[src/rtl/trap_redirect_ctrl_if.sv]
// Redirect/CSR bus between the pipeline (master) and the trap redirect controller (slave).
// No handshake backpressure exists: inputs are sampled on every clock edge where stall=0, and
// pc_redirect/flush form a one-cycle strobe that fetch must act on in the cycle it is high.
interface trap_redirect_ctrl_if #(parameter int XLEN = 32);
  logic            ext_irq;
  logic            timer_irq;
  logic            stall;
  logic            ex_valid;
  logic [XLEN-1:0] ex_pc;
  logic            ex_mret;
  logic            ex_wfi;
  logic            ex_taken;
  logic [XLEN-1:0] ex_target;
  logic            csr_we;
  logic [11:0]     csr_addr;
  logic [XLEN-1:0] csr_wdata;
  logic [XLEN-1:0] csr_rdata;
  logic            pc_redirect;
  logic [XLEN-1:0] redirect_pc;
  logic            flush;
  logic            sleep;
  logic [1:0]      state_dbg;

  modport master (
    output ext_irq, timer_irq, stall, ex_valid, ex_pc, ex_mret, ex_wfi, ex_taken, ex_target,
           csr_we, csr_addr, csr_wdata,
    input  csr_rdata, pc_redirect, redirect_pc, flush, sleep, state_dbg
  );

  modport slave (
    input  ext_irq, timer_irq, stall, ex_valid, ex_pc, ex_mret, ex_wfi, ex_taken, ex_target,
           csr_we, csr_addr, csr_wdata,
    output csr_rdata, pc_redirect, redirect_pc, flush, sleep, state_dbg
  );
endinterface

[src/rtl/trap_redirect_ctrl.sv]
// Trap/redirect sequencer beside EX: interrupt entry, mret, WFI sleep and branch redirects,
// arbitrated interrupt > mret > branch, plus the machine CSRs it owns.
module trap_redirect_ctrl #(
  parameter int              XLEN      = 32,
  parameter logic [XLEN-1:0] MTVEC_RST = 'h0001_0000
) (
  input logic                 clk,
  input logic                 rst,
  trap_redirect_ctrl_if.slave bus
);

  typedef enum logic [1:0] {ST_RUN = 2'd0, ST_ENTER = 2'd1, ST_SLEEP = 2'd2} state_t;

  localparam logic [XLEN-1:0] ALIGN_MASK = {{(XLEN-2){1'b1}}, 2'b00};

  state_t          state, state_nxt;
  logic            mstatus_mie, mstatus_mpie, mie_ext, mie_tmr;
  logic [XLEN-1:0] mtvec, mepc, mcause, wfi_pc;
  logic            redirect_q, sleep_q;
  logic [XLEN-1:0] redirect_pc_q;

  logic            pend_ext, pend_tmr, pend, take;
  logic            run_dec, trap_run, trap_sleep, wake_run, mret_now, br_now, sleep_enter;
  logic            csr_wr, trap_now, redir_now;
  logic [XLEN-1:0] redir_target, trap_epc, wfi_next;

  assign pend_ext = bus.ext_irq & mie_ext;
  assign pend_tmr = bus.timer_irq & mie_tmr;
  assign pend     = pend_ext | pend_tmr;
  assign take     = pend & mstatus_mie;
  assign wfi_next = wfi_pc + XLEN'(4);

  // Decode this cycle's decision; nothing is decided while stalled
  always_comb begin
    run_dec     = (state == ST_RUN) & bus.ex_valid & ~bus.stall;
    trap_run    = run_dec & take;
    mret_now    = run_dec & ~take & bus.ex_mret;
    br_now      = run_dec & ~take & ~bus.ex_mret & bus.ex_taken;
    sleep_enter = run_dec & ~take & ~bus.ex_mret & ~bus.ex_taken & bus.ex_wfi & ~pend;
    csr_wr      = run_dec & ~take & bus.csr_we;
    trap_sleep  = (state == ST_SLEEP) & ~bus.stall & pend & mstatus_mie;
    wake_run    = (state == ST_SLEEP) & ~bus.stall & pend & ~mstatus_mie;
    trap_now    = trap_run | trap_sleep;
    redir_now   = trap_now | mret_now | br_now | wake_run;
    trap_epc    = (trap_sleep ? wfi_next : bus.ex_pc) & ALIGN_MASK;
    if (trap_now)      redir_target = mtvec & ALIGN_MASK;
    else if (mret_now) redir_target = mepc;
    else if (br_now)   redir_target = bus.ex_target;
    else               redir_target = wfi_next;
  end

  // Next FSM state; ENTER lasts one unstalled cycle while the trap redirect is presented
  always_comb begin
    state_nxt = state;
    case (state)
      ST_RUN:   if (trap_run) state_nxt = ST_ENTER;
                else if (sleep_enter) state_nxt = ST_SLEEP;
      ST_ENTER: if (!bus.stall) state_nxt = ST_RUN;
      ST_SLEEP: if (trap_sleep) state_nxt = ST_ENTER;
                else if (wake_run) state_nxt = ST_RUN;
      default:  state_nxt = ST_RUN;
    endcase
  end

  // FSM state register
  always_ff @(posedge clk) begin
    if (!rst) state <= ST_RUN;
    else      state <= state_nxt;
  end

  // Registered redirect outputs and CSR updates; mret is applied after a CSR write so it wins
  always_ff @(posedge clk) begin
    if (!rst) begin
      redirect_q    <= 1'b0;
      redirect_pc_q <= '0;
      sleep_q       <= 1'b0;
      mstatus_mie   <= 1'b0;
      mstatus_mpie  <= 1'b0;
      mie_ext       <= 1'b0;
      mie_tmr       <= 1'b0;
      mtvec         <= MTVEC_RST;
      mepc          <= '0;
      mcause        <= '0;
      wfi_pc        <= '0;
    end else begin
      redirect_q <= redir_now;
      sleep_q    <= (state_nxt == ST_SLEEP);
      if (redir_now)   redirect_pc_q <= redir_target;
      if (sleep_enter) wfi_pc        <= bus.ex_pc;
      if (csr_wr) begin
        case (bus.csr_addr)
          12'h300: begin
            mstatus_mie  <= bus.csr_wdata[3];
            mstatus_mpie <= bus.csr_wdata[7];
          end
          12'h304: begin
            mie_ext <= bus.csr_wdata[11];
            mie_tmr <= bus.csr_wdata[7];
          end
          12'h305: mtvec <= bus.csr_wdata;
          12'h341: mepc  <= bus.csr_wdata & ALIGN_MASK;
          default: ;
        endcase
      end
      if (trap_now) begin
        mepc         <= trap_epc;
        mcause       <= {1'b1, {(XLEN-5){1'b0}}, (pend_ext ? 4'd11 : 4'd7)};
        mstatus_mpie <= mstatus_mie;
        mstatus_mie  <= 1'b0;
      end
      if (mret_now) begin
        mstatus_mie  <= mstatus_mpie;
        mstatus_mpie <= 1'b1;
      end
    end
  end

  // Combinational CSR read port
  always_comb begin
    case (bus.csr_addr)
      12'h300: bus.csr_rdata = {{(XLEN-8){1'b0}}, mstatus_mpie, 3'b000, mstatus_mie, 3'b000};
      12'h304: bus.csr_rdata = {{(XLEN-12){1'b0}}, mie_ext, 3'b000, mie_tmr, 7'b0000000};
      12'h305: bus.csr_rdata = mtvec;
      12'h341: bus.csr_rdata = mepc;
      12'h342: bus.csr_rdata = mcause;
      12'h344: bus.csr_rdata = {{(XLEN-12){1'b0}}, bus.ext_irq, 3'b000, bus.timer_irq, 7'b0000000};
      default: bus.csr_rdata = '0;
    endcase
  end

  assign bus.pc_redirect = redirect_q;
  assign bus.flush       = redirect_q;
  assign bus.redirect_pc = redirect_pc_q;
  assign bus.sleep       = sleep_q;
  assign bus.state_dbg   = state;

endmodule

[src/flat_wrapper.sv]
// flat-port wrapper written by rule: the top's interface ports become plain ports
module trap_redirect_ctrl_flat 
#(
  parameter int              XLEN      = 32,
  parameter logic [XLEN-1:0] MTVEC_RST = 'h0001_0000
)
  (clk, rst, bus_ext_irq, bus_timer_irq, bus_stall, bus_ex_valid, bus_ex_pc, bus_ex_mret, bus_ex_wfi, bus_ex_taken, bus_ex_target, bus_csr_we, bus_csr_addr, bus_csr_wdata, bus_csr_rdata, bus_pc_redirect, bus_redirect_pc, bus_flush, bus_sleep, bus_state_dbg);
  trap_redirect_ctrl_if #(.XLEN(XLEN)) bus_i ();
  input logic clk;
  input logic rst;
  input wire logic [$bits(bus_i.ext_irq)-1:0] bus_ext_irq;
  input wire logic [$bits(bus_i.timer_irq)-1:0] bus_timer_irq;
  input wire logic [$bits(bus_i.stall)-1:0] bus_stall;
  input wire logic [$bits(bus_i.ex_valid)-1:0] bus_ex_valid;
  input wire logic [$bits(bus_i.ex_pc)-1:0] bus_ex_pc;
  input wire logic [$bits(bus_i.ex_mret)-1:0] bus_ex_mret;
  input wire logic [$bits(bus_i.ex_wfi)-1:0] bus_ex_wfi;
  input wire logic [$bits(bus_i.ex_taken)-1:0] bus_ex_taken;
  input wire logic [$bits(bus_i.ex_target)-1:0] bus_ex_target;
  input wire logic [$bits(bus_i.csr_we)-1:0] bus_csr_we;
  input wire logic [$bits(bus_i.csr_addr)-1:0] bus_csr_addr;
  input wire logic [$bits(bus_i.csr_wdata)-1:0] bus_csr_wdata;
  output wire logic [$bits(bus_i.csr_rdata)-1:0] bus_csr_rdata;
  output wire logic [$bits(bus_i.pc_redirect)-1:0] bus_pc_redirect;
  output wire logic [$bits(bus_i.redirect_pc)-1:0] bus_redirect_pc;
  output wire logic [$bits(bus_i.flush)-1:0] bus_flush;
  output wire logic [$bits(bus_i.sleep)-1:0] bus_sleep;
  output wire logic [$bits(bus_i.state_dbg)-1:0] bus_state_dbg;
  assign bus_i.ext_irq = bus_ext_irq;
  assign bus_i.timer_irq = bus_timer_irq;
  assign bus_i.stall = bus_stall;
  assign bus_i.ex_valid = bus_ex_valid;
  assign bus_i.ex_pc = bus_ex_pc;
  assign bus_i.ex_mret = bus_ex_mret;
  assign bus_i.ex_wfi = bus_ex_wfi;
  assign bus_i.ex_taken = bus_ex_taken;
  assign bus_i.ex_target = bus_ex_target;
  assign bus_i.csr_we = bus_csr_we;
  assign bus_i.csr_addr = bus_csr_addr;
  assign bus_i.csr_wdata = bus_csr_wdata;
  assign bus_csr_rdata = bus_i.csr_rdata;
  assign bus_pc_redirect = bus_i.pc_redirect;
  assign bus_redirect_pc = bus_i.redirect_pc;
  assign bus_flush = bus_i.flush;
  assign bus_sleep = bus_i.sleep;
  assign bus_state_dbg = bus_i.state_dbg;
  trap_redirect_ctrl #(.XLEN(XLEN), .MTVEC_RST(MTVEC_RST)) u_core (.clk(clk), .rst(rst), .bus(bus_i));
endmodule
[config.mk]
export PLATFORM = ihp-sg13g2
export DESIGN_NAME = trap_redirect_ctrl_flat
export DESIGN_NICKNAME = d
export VERILOG_FILES = /design/src/rtl/trap_redirect_ctrl_if.sv /design/src/rtl/trap_redirect_ctrl.sv /design/src/flat_wrapper.sv
export SDC_FILE = /design/constraint.sdc
export NUM_CORES = 1
export LEC_CHECK = 0
export BUFFER_PORTS_ARGS = -buffer_cell sg13g2_buf_2
export CORE_MARGIN = 30
export CORE_UTILIZATION = 57
export DETAILED_ROUTE_END_ITERATION = 12
export PLACE_DENSITY = 0.83
export SLEW_MARGIN = 10
export SYNTH_ARGS = -nofsm -noshare
export SYNTH_HDL_FRONTEND = slang
export SYNTH_SLANG_ARGS = --single-unit
[constraint.sdc]
create_clock -name clk -period 1.74 [get_ports clk]
set_clock_uncertainty 0.15 [all_clocks]
set_input_delay 0.174 -clock clk [delete_from_list [all_inputs] [get_ports clk]]
set_output_delay 0.174 -clock clk [all_outputs]
set_load 0.1 [all_outputs]
==> results of run 1 <==
## logic make-up after synthesis
group | share of synthesized area, %
xor+xnor | 2.63
simple gates | 21.7
compound gates | 19.9
flops | 41.6
other cells | 0.0453
buf+inv | 9.09
mux | 5.10
## registers in the layout, indices dropped and copies added, names as in the netlist, 3 cells and up
register and cells:
u_core.bus.redirect_pc 32, u_core.mtvec 32, u_core.wfi_pc 32, u_core.mepc 30, u_core.mcause 3
## worst paths after layout
path         cells after the start                                      end  slack, ns
max                              8             u_core.mepc[26]$_SDFFE_PN0P_      -0.07
min                              5  u_core.bus.redirect_pc[27]$_SDFFE_PN0P_       0.03
max reg2reg                      8             u_core.mepc[26]$_SDFFE_PN0P_      -0.07
min reg2reg                      2  u_core.bus.redirect_pc[31]$_SDFFE_PN0P_       0.13
## critical path: cells and delay by family, from the launching register on
kind	cells	cell delay, ns
buf+inv	2	0.30
xor+xnor	1	0.16
flops	1	0.21
compound gates	1	0.11
simple gates	4	0.72
## power groups by stage
stage	Sequential [mW]	Combinational, mW	Clock [mW]
floorplan	4.37	0.225	0
global placement	4.32	0.495	0
detailed placement	4.32	0.504	0
CTS	4.29	0.636	3.93
global route	4.29	0.729	4.15
finish	4.29	0.696	4.03
## cells in the final DEF, fill, tap and decap left out, types with 14 or more instances in the layout
| cell | n |
|---|---|
| nand3b_1 | 14 |
| inv_2 | 16 |
| buf_8 | 45 |
| a221oi_1 | 29 |
| and2_1 | 43 |
| a21o_1 | 25 |
| nand4_1 | 16 |
| nand2b_1 | 24 |
| a21oi_1 | 88 |
| o21ai_1 | 96 |
| buf_1 | 134 |
| mux2_1 | 45 |
| nand3_1 | 32 |
| tiehi | 136 |
| dfrbpq_1 | 130 |
| nor2b_1 | 33 |
| nor3_1 | 19 |
| inv_1 | 63 |
| buf_2 | 195 |
| nand2_1 | 61 |
| dlygate4sd3_1 | 88 |
| buf_16 | 48 |
| xnor2_1 | 21 |
| a22oi_1 | 68 |
| nor2_1 | 81 |
## final cells by class
type | instances | area [um^2]
clock buffer | 49 | 1500
clock inverter | 8 | 43.5
fill | 807 | 4100
inverter | 72 | 426
multi-input combinational | 762 | 7950
sequential | 136 | 6670
tie | 136 | 987
timing repair buffer | 474 | 6100
## metal layers
metal	up-vias	wire length, um	track usage, %
Metal1	4839	-	-
Metal5	-	1000	0.114
Metal4	160	11100	3.55
Metal2	5242	25800	36.1
Metal3	1411	24100	21.0
## metrics by stage
step	std cells	hold WS, ns	worst slack [ns]	power, mW
floorplan	1200	0.123	0.0147	4.60
global placement	1456	0.124	-0.00699	4.81
detailed placement	1457	0.132	-0.0600	4.82
CTS	1607	0.0123	-0.000429	8.85
global route	1637	0.0496	-0.0908	9.17
finish	1637	0.0316	-0.0678	9.02
## what timing repair did
item                       CTS  global route
setup endpoints to repair   18            94
hold buffers                88             0
resized for setup            4            56
pin swaps                    3            27
hold endpoints to repair   121             0
setup buffers                5            30
==> out/results.ini, run 1 <==
[synth]
synth_area_mm2=0.0160
ys_warn_count=1
synth.most_common_cell=dfrbpq_1
syn_inst=1065
ys.flop_type=dfrbpq_1
synth_area_per_cell_um2=15.0
synthTopCellsByCount=dfrbpq_1, o21ai_1, a21oi_1
yosysTopAreaCell=dfrbpq_1
yosysUniqueCellTypes=36
yosys-top-cells-area=dfrbpq_1, o21ai_1, mux2_1
seq_area_frac_synth_pct=41.6
synth_seq_cells=136
synth_top_area_share_pct=41.6

[detailed_routing]
drt_iter0_drc=1405
wl_per_cell_um=37.9
drt-total-wl_um=62000
drtAntennaViolNets=0
dr.pass1.iters=12
drc=2
via_count=11652
vias_per_cell=7.12

[worst_setup_path]
crit_path_max_fanout=6
crit_required_ns=1.84
cp-end-kind=flip-flop
r2r_start=u_core.wfi_pc[13]$_SDFFE_PN0P_
crit_type=flip-flop to flip-flop
worst_path_most_repeated_cell=nand4_1
crit_start=u_core.wfi_pc[13]$_SDFFE_PN0P_
cp_cell_sequence=nand4_1 -> buf_2 -> nor4_2 -> buf_1 -> nand4_1 -> xnor2_1 -> nand2_1 -> a21oi_1
worstPathArrival_ns=1.91
startpoint_type=flip-flop
slowest_delay_ns=0.21
crit_slowest_cell=dfrbpq_1

[final_layout]
design_area_mm2=0.0237
drive_gt1_share_pct=21.7
final_nets=1749
antennaDiodeCount=0
area_growth_pct=47.8
final_util_pct=85.2

[clock_network]
cts_sinks=136
cts_tree=built
cts.path.max_buffers=3
root_buffer=buf_8
cts_buffers=49
path_clk_slew_ns=0.03
cts_max_level=5
worstSkewPairLatency_ns=0.40

[sta]
period_share_pct=104
fin_tns_setup_ns=-0.606
setup_ws_ns=-0.0678
hold_viol=0
worst_pin_slew_ns=0.415
maxSlewHeadroom_pct=83.4
setup_violations=23
max_freq_ghz=0.553
fin_crit_ns=1.81
drv_fanout=1
drv_slew=0
rsz0062_at_grt=yes

[die]
pin_count=187
initial_core_util_pct=57.7
nWellTaps=0
core_area_mm2=0.0278
rows=44
dieArea_mm2=0.0518
fp.dieW_um=228
die_y_um=228

[grt]
antenna_found_initial=0
grt.overflow.total=0
grtUsageTotal_pct=14.7
grt_pass1_vias=10578
grt_pass1_wl_um=84300
grt_max_degree=17

[pwr]
comb_power_share_pct=7.7
power_density_mw_per_mm2=381
pwr-share-seq_pct=47.6
clkPwrFrac_pct=44.7
p_sw_mw=1.71
p_sw_share_pct=19.0
p_leak_nw=524
vdd_drop_max_mv=5.90
internal_power_mw=7.30

[placed_design]
place_congestion=0.560
portBuffers=186
place_area_mm2=0.0202
dpl.hpwl_um=40200

[hold_path]
hold_class=input port to flip-flop
min-delay-start=bus_ex_target[27]

[job]
drv_cap=0

[run_status]
violations=design-rule violations, max-fanout violations, negative setup slack
outcome=finished with violations

No activity file was read; power rests on OpenSTA's default activity.
==> run 2: changes to the inputs <==
--- a/config.mk
+++ b/config.mk
@@ -9,7 +9,7 @@
 export CORE_MARGIN = 30
 export CORE_UTILIZATION = 57
 export DETAILED_ROUTE_END_ITERATION = 12
-export PLACE_DENSITY = 0.83
+export PLACE_DENSITY = 0.93
 export SLEW_MARGIN = 10
 export SYNTH_ARGS = -nofsm -noshare
 export SYNTH_HDL_FRONTEND = slang
==> out/results.ini, run 2 (synthesis results as in run 1) <==
[run_status]
outcome=finished with violations
violations=max-fanout violations, negative setup slack

[final_layout]
fillCellCount=721  ; -11%
final_nets=1743  ; -0.34%
final_common_cell=buf_2
drive_gt1_share_pct=21.4  ; -0.35 points
antennaDiodeCount=0  ; unchanged
area_growth_pct=47.4
layout_common_cells=buf_2, tiehi, dfrbpq_1

[clock_network]
worstSkewPairLatency_ns=0.40  ; about the same
cts.path.max_buffers=3  ; unchanged
path_clk_slew_ns=0.04  ; about the same
cts_sinks=136  ; unchanged
root_buffer=buf_8
cts_tree=built
cts_max_level=5  ; unchanged
cts_buffers=49  ; unchanged

[die]
core_area_mm2=0.0278  ; unchanged
rows=44  ; unchanged
dieArea_mm2=0.0518  ; unchanged
die_y_um=228  ; unchanged
initial_core_util_pct=57.7  ; unchanged
fp.dieW_um=228  ; unchanged
pin_count=187  ; unchanged
nWellTaps=0  ; unchanged

[sta]
hold_viol=0  ; unchanged
setup_violations=63  ; +170%
period_share_pct=112  ; +8.3 points
setup_ws_ns=-0.212  ; -0.144 ns
timing.hold.ws_ns=0.0371  ; +0.00554 ns
worst_pin_slew_ns=0.382  ; -0.0332 ns
drv_slew=0  ; unchanged
drv_fanout=1  ; unchanged
max_freq_ghz=0.512  ; -7.4%
maxSlewHeadroom_pct=84.8  ; +1.3 points
fin_crit_ns=1.95  ; +0.144 ns

[worst_setup_path]
cp-end-kind=flip-flop
crit_required_ns=1.84  ; about the same
worstPathArrival_ns=2.05  ; +0.14 ns
crit_path_max_fanout=7  ; +1
startpoint_type=input port
crit_type=input port to flip-flop

[hold_path]
hold_class=input port to flip-flop

[pwr]
vdd_drop_max_mv=10.5  ; +78%
p_leak_nw=547  ; +4.4%
p_total_mw=9.22  ; +2.2%
power_density_mw_per_mm2=390  ; +2.5%

[grt]
grt.overflow.total=0  ; unchanged
grt_pass1_wl_um=95800  ; +14%
grt_pass1_vias=11538  ; +9.1%
grt_max_degree=17  ; unchanged
antenna_found_initial=1  ; +1
grtUsageTotal_pct=17.1  ; +2.4 points

[placed_design]
dpl.hpwl_um=41200  ; +2.6%
place_congestion=0.586  ; +4.7%
portBuffers=186  ; unchanged

[detailed_routing]
dr.pass1.iters=6  ; -6
drc=0  ; -2
drt_iter0_drc=2936  ; +110%
drt-total-wl_um=76300  ; +23%
via_count=13242  ; +14%
vias_per_cell=8.12  ; +14%
wl_per_cell_um=46.8  ; +24%
drtAntennaViolNets=0  ; unchanged

[job]
drv_cap=0  ; unchanged

-- run 2: report_power, final --
part	switching [mW]	internal [mW]
logic	0.462	0.283
registers	0.0201	4.27
clock network	1.44	2.75
-- run 2: path summary, 6_finish.rpt --
check | slack [ns] | endpoint | cells past startpoint | from
setup / recovery | -0.21 | u_core.mepc[25]$_SDFFE_PN0P_ | 11 | bus_stall
hold / removal | 0.04 | u_core.bus.redirect_pc[3]$_SDFFE_PN0P_ | 5 | bus_ex_target[3]
setup reg to reg | -0.21 | u_core.bus.redirect_pc[15]$_SDFFE_PN0P_ | 8 | u_core.wfi_pc[5]$_SDFFE_PN0P_
hold reg to reg | 0.16 | u_core.bus.redirect_pc[22]$_SDFFE_PN0P_ | 2 | u_core.bus.redirect_pc[22]$_SDFFE_PN0P_
-- run 2: area by class of cell --
cell class	count	area [um^2]	area share [%]
Inverter	72	405	1.71
Tie cell	136	987	4.18
Multi-Input combinational cell	762	7990	33.8
Timing Repair Buffer	468	6030	25.5
Clock inverter	8	43.5	0.184
Clock buffer	49	1500	6.37
Sequential cell	136	6670	28.2
-- run 2: metal layers --
layer / up-vias / track usage (%) / wire [um]
Metal1: 4833 / - / -
Metal2: 5806 / 39.2 / 27500
Metal3: 2145 / 22.1 / 26600
Metal4: 458 / 8.91 / 19700
Metal5: - / 0.855 / 2470
-- run 2: worst max-delay path, cell delays in order --
cell and delay (ns):
dlygate4sd3_1 0.36, buf_2 0.11, nor2_2 0.19, buf_1 0.16, nand2_1 0.16, buf_2 0.18
buf_1 0.17, o21ai_1 0.12, a22oi_1 0.16, a221oi_1 0.15, nor2_1 0.12
-- run 2: per-stage QoR --
stage	setup TNS [ns]	worst slack [ns]	instance area, um^2	utilization, %	instances
6_report	-4.88	-0.212	23600	85.0	1631
3_5_place_dp	0	0.0172	20100	72.5	1452
2_1_floorplan	0	0.0147	17000	-	1200
4_1_cts	0	0.00236	23100	83.2	1596
5_1_grt	-3.70	-0.214	23600	85.0	1631
3_3_place_gp	0	0.0664	20100	72.5	1452
-- run 2: timing repair --
item | 4_1_cts | 5_1_grt
setup endpoints to repair | 10 | 91
setup buffers | 0 | 37
resized for setup | 3 | 54
hold buffers | 87 | 0
pin swaps | 0 | 28
hold endpoints to repair | 113 | 0
==> run 3: changes to the inputs <==
--- a/config.mk
+++ b/config.mk
@@ -5,9 +5,10 @@
 export SDC_FILE = /design/constraint.sdc
 export NUM_CORES = 1
 export LEC_CHECK = 0
+export ABC_AREA = 1
 export BUFFER_PORTS_ARGS = -buffer_cell sg13g2_buf_2
 export CORE_MARGIN = 30
-export CORE_UTILIZATION = 57
+export CORE_UTILIZATION = 56
 export DETAILED_ROUTE_END_ITERATION = 12
 export PLACE_DENSITY = 0.93
 export SLEW_MARGIN = 10
==> out/results.ini, run 3 <==
[run_status]
outcome=finished with violations
violations=max-fanout violations, negative setup slack

[sta]
max_freq_ghz=0.342  ; -33%
hold_viol=0  ; unchanged
drv_fanout=1  ; unchanged
period_share_pct=168  ; +56 points
worst_pin_slew_ns=0.337  ; -0.0448 ns
rsz0062_at_grt=yes
setup_violations=152  ; +140%
drv_slew=0  ; unchanged
fin_crit_ns=2.93  ; +0.973 ns
timing.hold.ws_ns=0.00571  ; -0.0314 ns
setup_ws_ns=-1.19  ; -0.973 ns
maxSlewHeadroom_pct=86.6  ; +1.8 points

[hold_path]
hold_class=input port to flip-flop

[die]
core_area_mm2=0.0255  ; -8.4%
rows=42  ; -4.5%
die_y_um=221  ; -3.1%
nWellTaps=0  ; unchanged
initial_core_util_pct=56.8  ; -0.85 points
fp.dieW_um=221  ; -3.1%
dieArea_mm2=0.0487  ; -6.0%
pin_count=187  ; unchanged

[grt]
grt_max_degree=17  ; unchanged
antenna_found_initial=0  ; -1
grt_pass1_vias=12006  ; +4.1%
grt_pass1_wl_um=103000  ; +7.9%
grtUsageTotal_pct=19.7  ; +2.6 points
grt.overflow.total=0  ; unchanged

[clock_network]
root_buffer=buf_8
worstSkewPairLatency_ns=0.39  ; about the same
cts.path.max_buffers=3  ; unchanged
cts_sinks=136  ; unchanged
cts_buffers=49  ; unchanged
cts_max_level=5  ; unchanged
cts_tree=built
path_clk_slew_ns=0.03  ; about the same

[final_layout]
final_common_cell=o21ai_1
area_growth_pct=71.1
drive_gt1_share_pct=31.9  ; +10 points
antennaDiodeCount=0  ; unchanged
fin_cells=1719  ; +5.4%
layout_common_cells=o21ai_1, buf_2, tiehi
fillCellCount=246  ; -66%
final_nets=1831  ; +5.0%

[pwr]
p_total_mw=9.41  ; +2.1%
clkPwrFrac_pct=45.4  ; about the same
comb_power_share_pct=8.9  ; +0.8 points
vdd_drop_max_mv=15.6  ; +48%
internal_power_mw=7.34  ; +0.57%
p_leak_nw=427  ; -22%
p_sw_share_pct=22.0  ; +1.2 points
p_sw_mw=2.07  ; +7.8%
pwr-share-seq_pct=45.7  ; -0.8 points
power_density_mw_per_mm2=380  ; -2.6%

[worst_setup_path]
slowest_delay_ns=0.22  ; -0.14 ns
cp-end-kind=flip-flop
crit_required_ns=1.85  ; about the same
startpoint_type=flip-flop
crit_path_max_fanout=8  ; +1
cp_cell_sequence=nand3_1 -> nor3_2 -> nand4_1 -> buf_2 -> nor3_2 -> nand4_1 -> buf_2 -> nor3_2 -> nand4_1 -> buf_2 -> nor3_2 -> buf_8 -> buf_2 -> buf_8 -> nand2_2 -> nand2_2 -> nand2_2 -> nand2_2 -> nand3_1 -> a21oi_2
crit_type=flip-flop to flip-flop
crit_slowest_cell=dfrbpq_1
worstPathArrival_ns=3.04  ; +0.99 ns

[placed_design]
place_congestion=0.556  ; -5.2%
placedCellCount=1500  ; +3.3%
pre_cts_slack_ns=-0.409  ; -0.426 ns
dpl.hpwl_um=39100  ; -5.2%
portBuffers=186  ; unchanged

[synth]
seq_area_frac_synth_pct=46.1  ; +4.5 points
ys.flop_type=dfrbpq_1
yosysUniqueCellTypes=31  ; -14%
synth.most_common_cell=o21ai_1
yosysTopAreaCell=dfrbpq_1
synthTopCellsByCount=o21ai_1, inv_1, a21oi_1
synth_seq_cells=136  ; unchanged
syn_inst=1059  ; -0.56%
ys_warn_count=1  ; unchanged
yosys-top-cells-area=dfrbpq_1, o21ai_1, a21oi_1
synth_area_mm2=0.0145  ; -9.7%
synth_area_per_cell_um2=13.7  ; -9.2%
synth_top_area_share_pct=46.1  ; +4.5 points

[detailed_routing]
dr_wl_metal4_um=23900  ; +21%
wl_per_cell_um=51.5  ; +10%
dr.pass1.iters=9  ; +3
vias_per_cell=8.27  ; +1.8%
via_count=14211  ; +7.3%
drc=0  ; unchanged
metal3_length_um=30600  ; +15%
drt_iter0_drc=3148  ; +7.2%
routedLengthmetal2_um=30500  ; +11%
drtAntennaViolNets=0  ; unchanged
drt-total-wl_um=88500  ; +16%

[job]
drv_cap=0  ; unchanged

[run 3: what timing repair did]
item                                    in CTS  in global routing
endpoints found under the setup margin     121                138
pin swaps                                   43                 85
hold buffers                                84                  2
setup buffers                               48                 54
endpoints found under the hold margin      110                  2
gates resized for setup                    115                191
[run 3: power by group through the flow]
| stage | clock [mW] | sequential, mW | combinational [mW] |
|---|---|---|---|
| after detailed placement | 0 | 4.33 | 0.487 |
| after CTS | 3.96 | 4.29 | 0.643 |
| final | 4.28 | 4.30 | 0.835 |
| after floorplan | 0 | 4.38 | 0.204 |
| after global routing | 4.32 | 4.30 | 0.836 |
| after global placement | 0 | 4.33 | 0.470 |
[run 3: cell families after synthesis]
kind of cell,Yosys count,synth area share [%]
mux,1,0.125
buf+inv,219,9.86
simple gates,282,15.9
other cells,1,0.0502
compound gates,403,26.3
flops,136,46.1
xor+xnor,17,1.71
[run 3: worst paths after layout]
| path | startpoint | to | slack, ns | depth (start not counted) |
|---|---|---|---|---|
| hold / removal | bus_ex_mret | u_core.wfi_pc[5]$_SDFFE_PN0P_ | 0.006 | 5 |
| setup reg to reg | u_core.wfi_pc[4]$_SDFFE_PN0P_ | u_core.mepc[30]$_SDFFE_PN0P_ | -1.19 | 20 |
| hold reg to reg | u_core.bus.redirect_pc[9]$_SDFFE_PN0P_ | u_core.bus.redirect_pc[9]$_SDFFE_PN0P_ | 0.19 | 2 |
| setup / recovery | u_core.wfi_pc[4]$_SDFFE_PN0P_ | u_core.mepc[30]$_SDFFE_PN0P_ | -1.19 | 20 |
[run 3: worst max-delay path, delay by kind of cell, from the launching register on]
kind                   cells  cell delay (ns)
AND/OR/NAND/NOR           13             1.65
buffers and inverters      6             0.66
flip-flops                 1             0.22
AO/OA/AOI/OAI              1             0.11
[run 3: cell type report]
class / count / area (um^2) / area share (%)
Clock buffer: 49 / 1500 / 6.08
Clock inverter: 8 / 43.5 / 0.176
Inverter: 142 / 829 / 3.35
Multi-Input combinational cell: 703 / 6940 / 28.0
Sequential cell: 136 / 6670 / 26.9
Tie cell: 136 / 987 / 3.99
Timing Repair Buffer: 545 / 7780 / 31.4
[run 3: metrics by stage]
stage	instance area [um^2]	setup TNS [ns]	utilization, %
after floorplan	15600	-14.24	-
after global placement	19500	-6.28	76.6
after detailed placement	19500	-14.65	76.6
after CTS	23500	-21.36	92.1
after global routing	24800	-54.76	97.3
final	24800	-48.93	97.3
[run 3: per-layer routing]
| metal | track usage (%) | vias up | share of wire, % |
|---|---|---|---|
| Metal1 | - | 4837 | - |
| Metal2 | 45.2 | 6173 | 34 |
| Metal3 | 27.0 | 2553 | 35 |
| Metal4 | 8.82 | 648 | 27 |
| Metal5 | 0.515 | - | 4.0 |
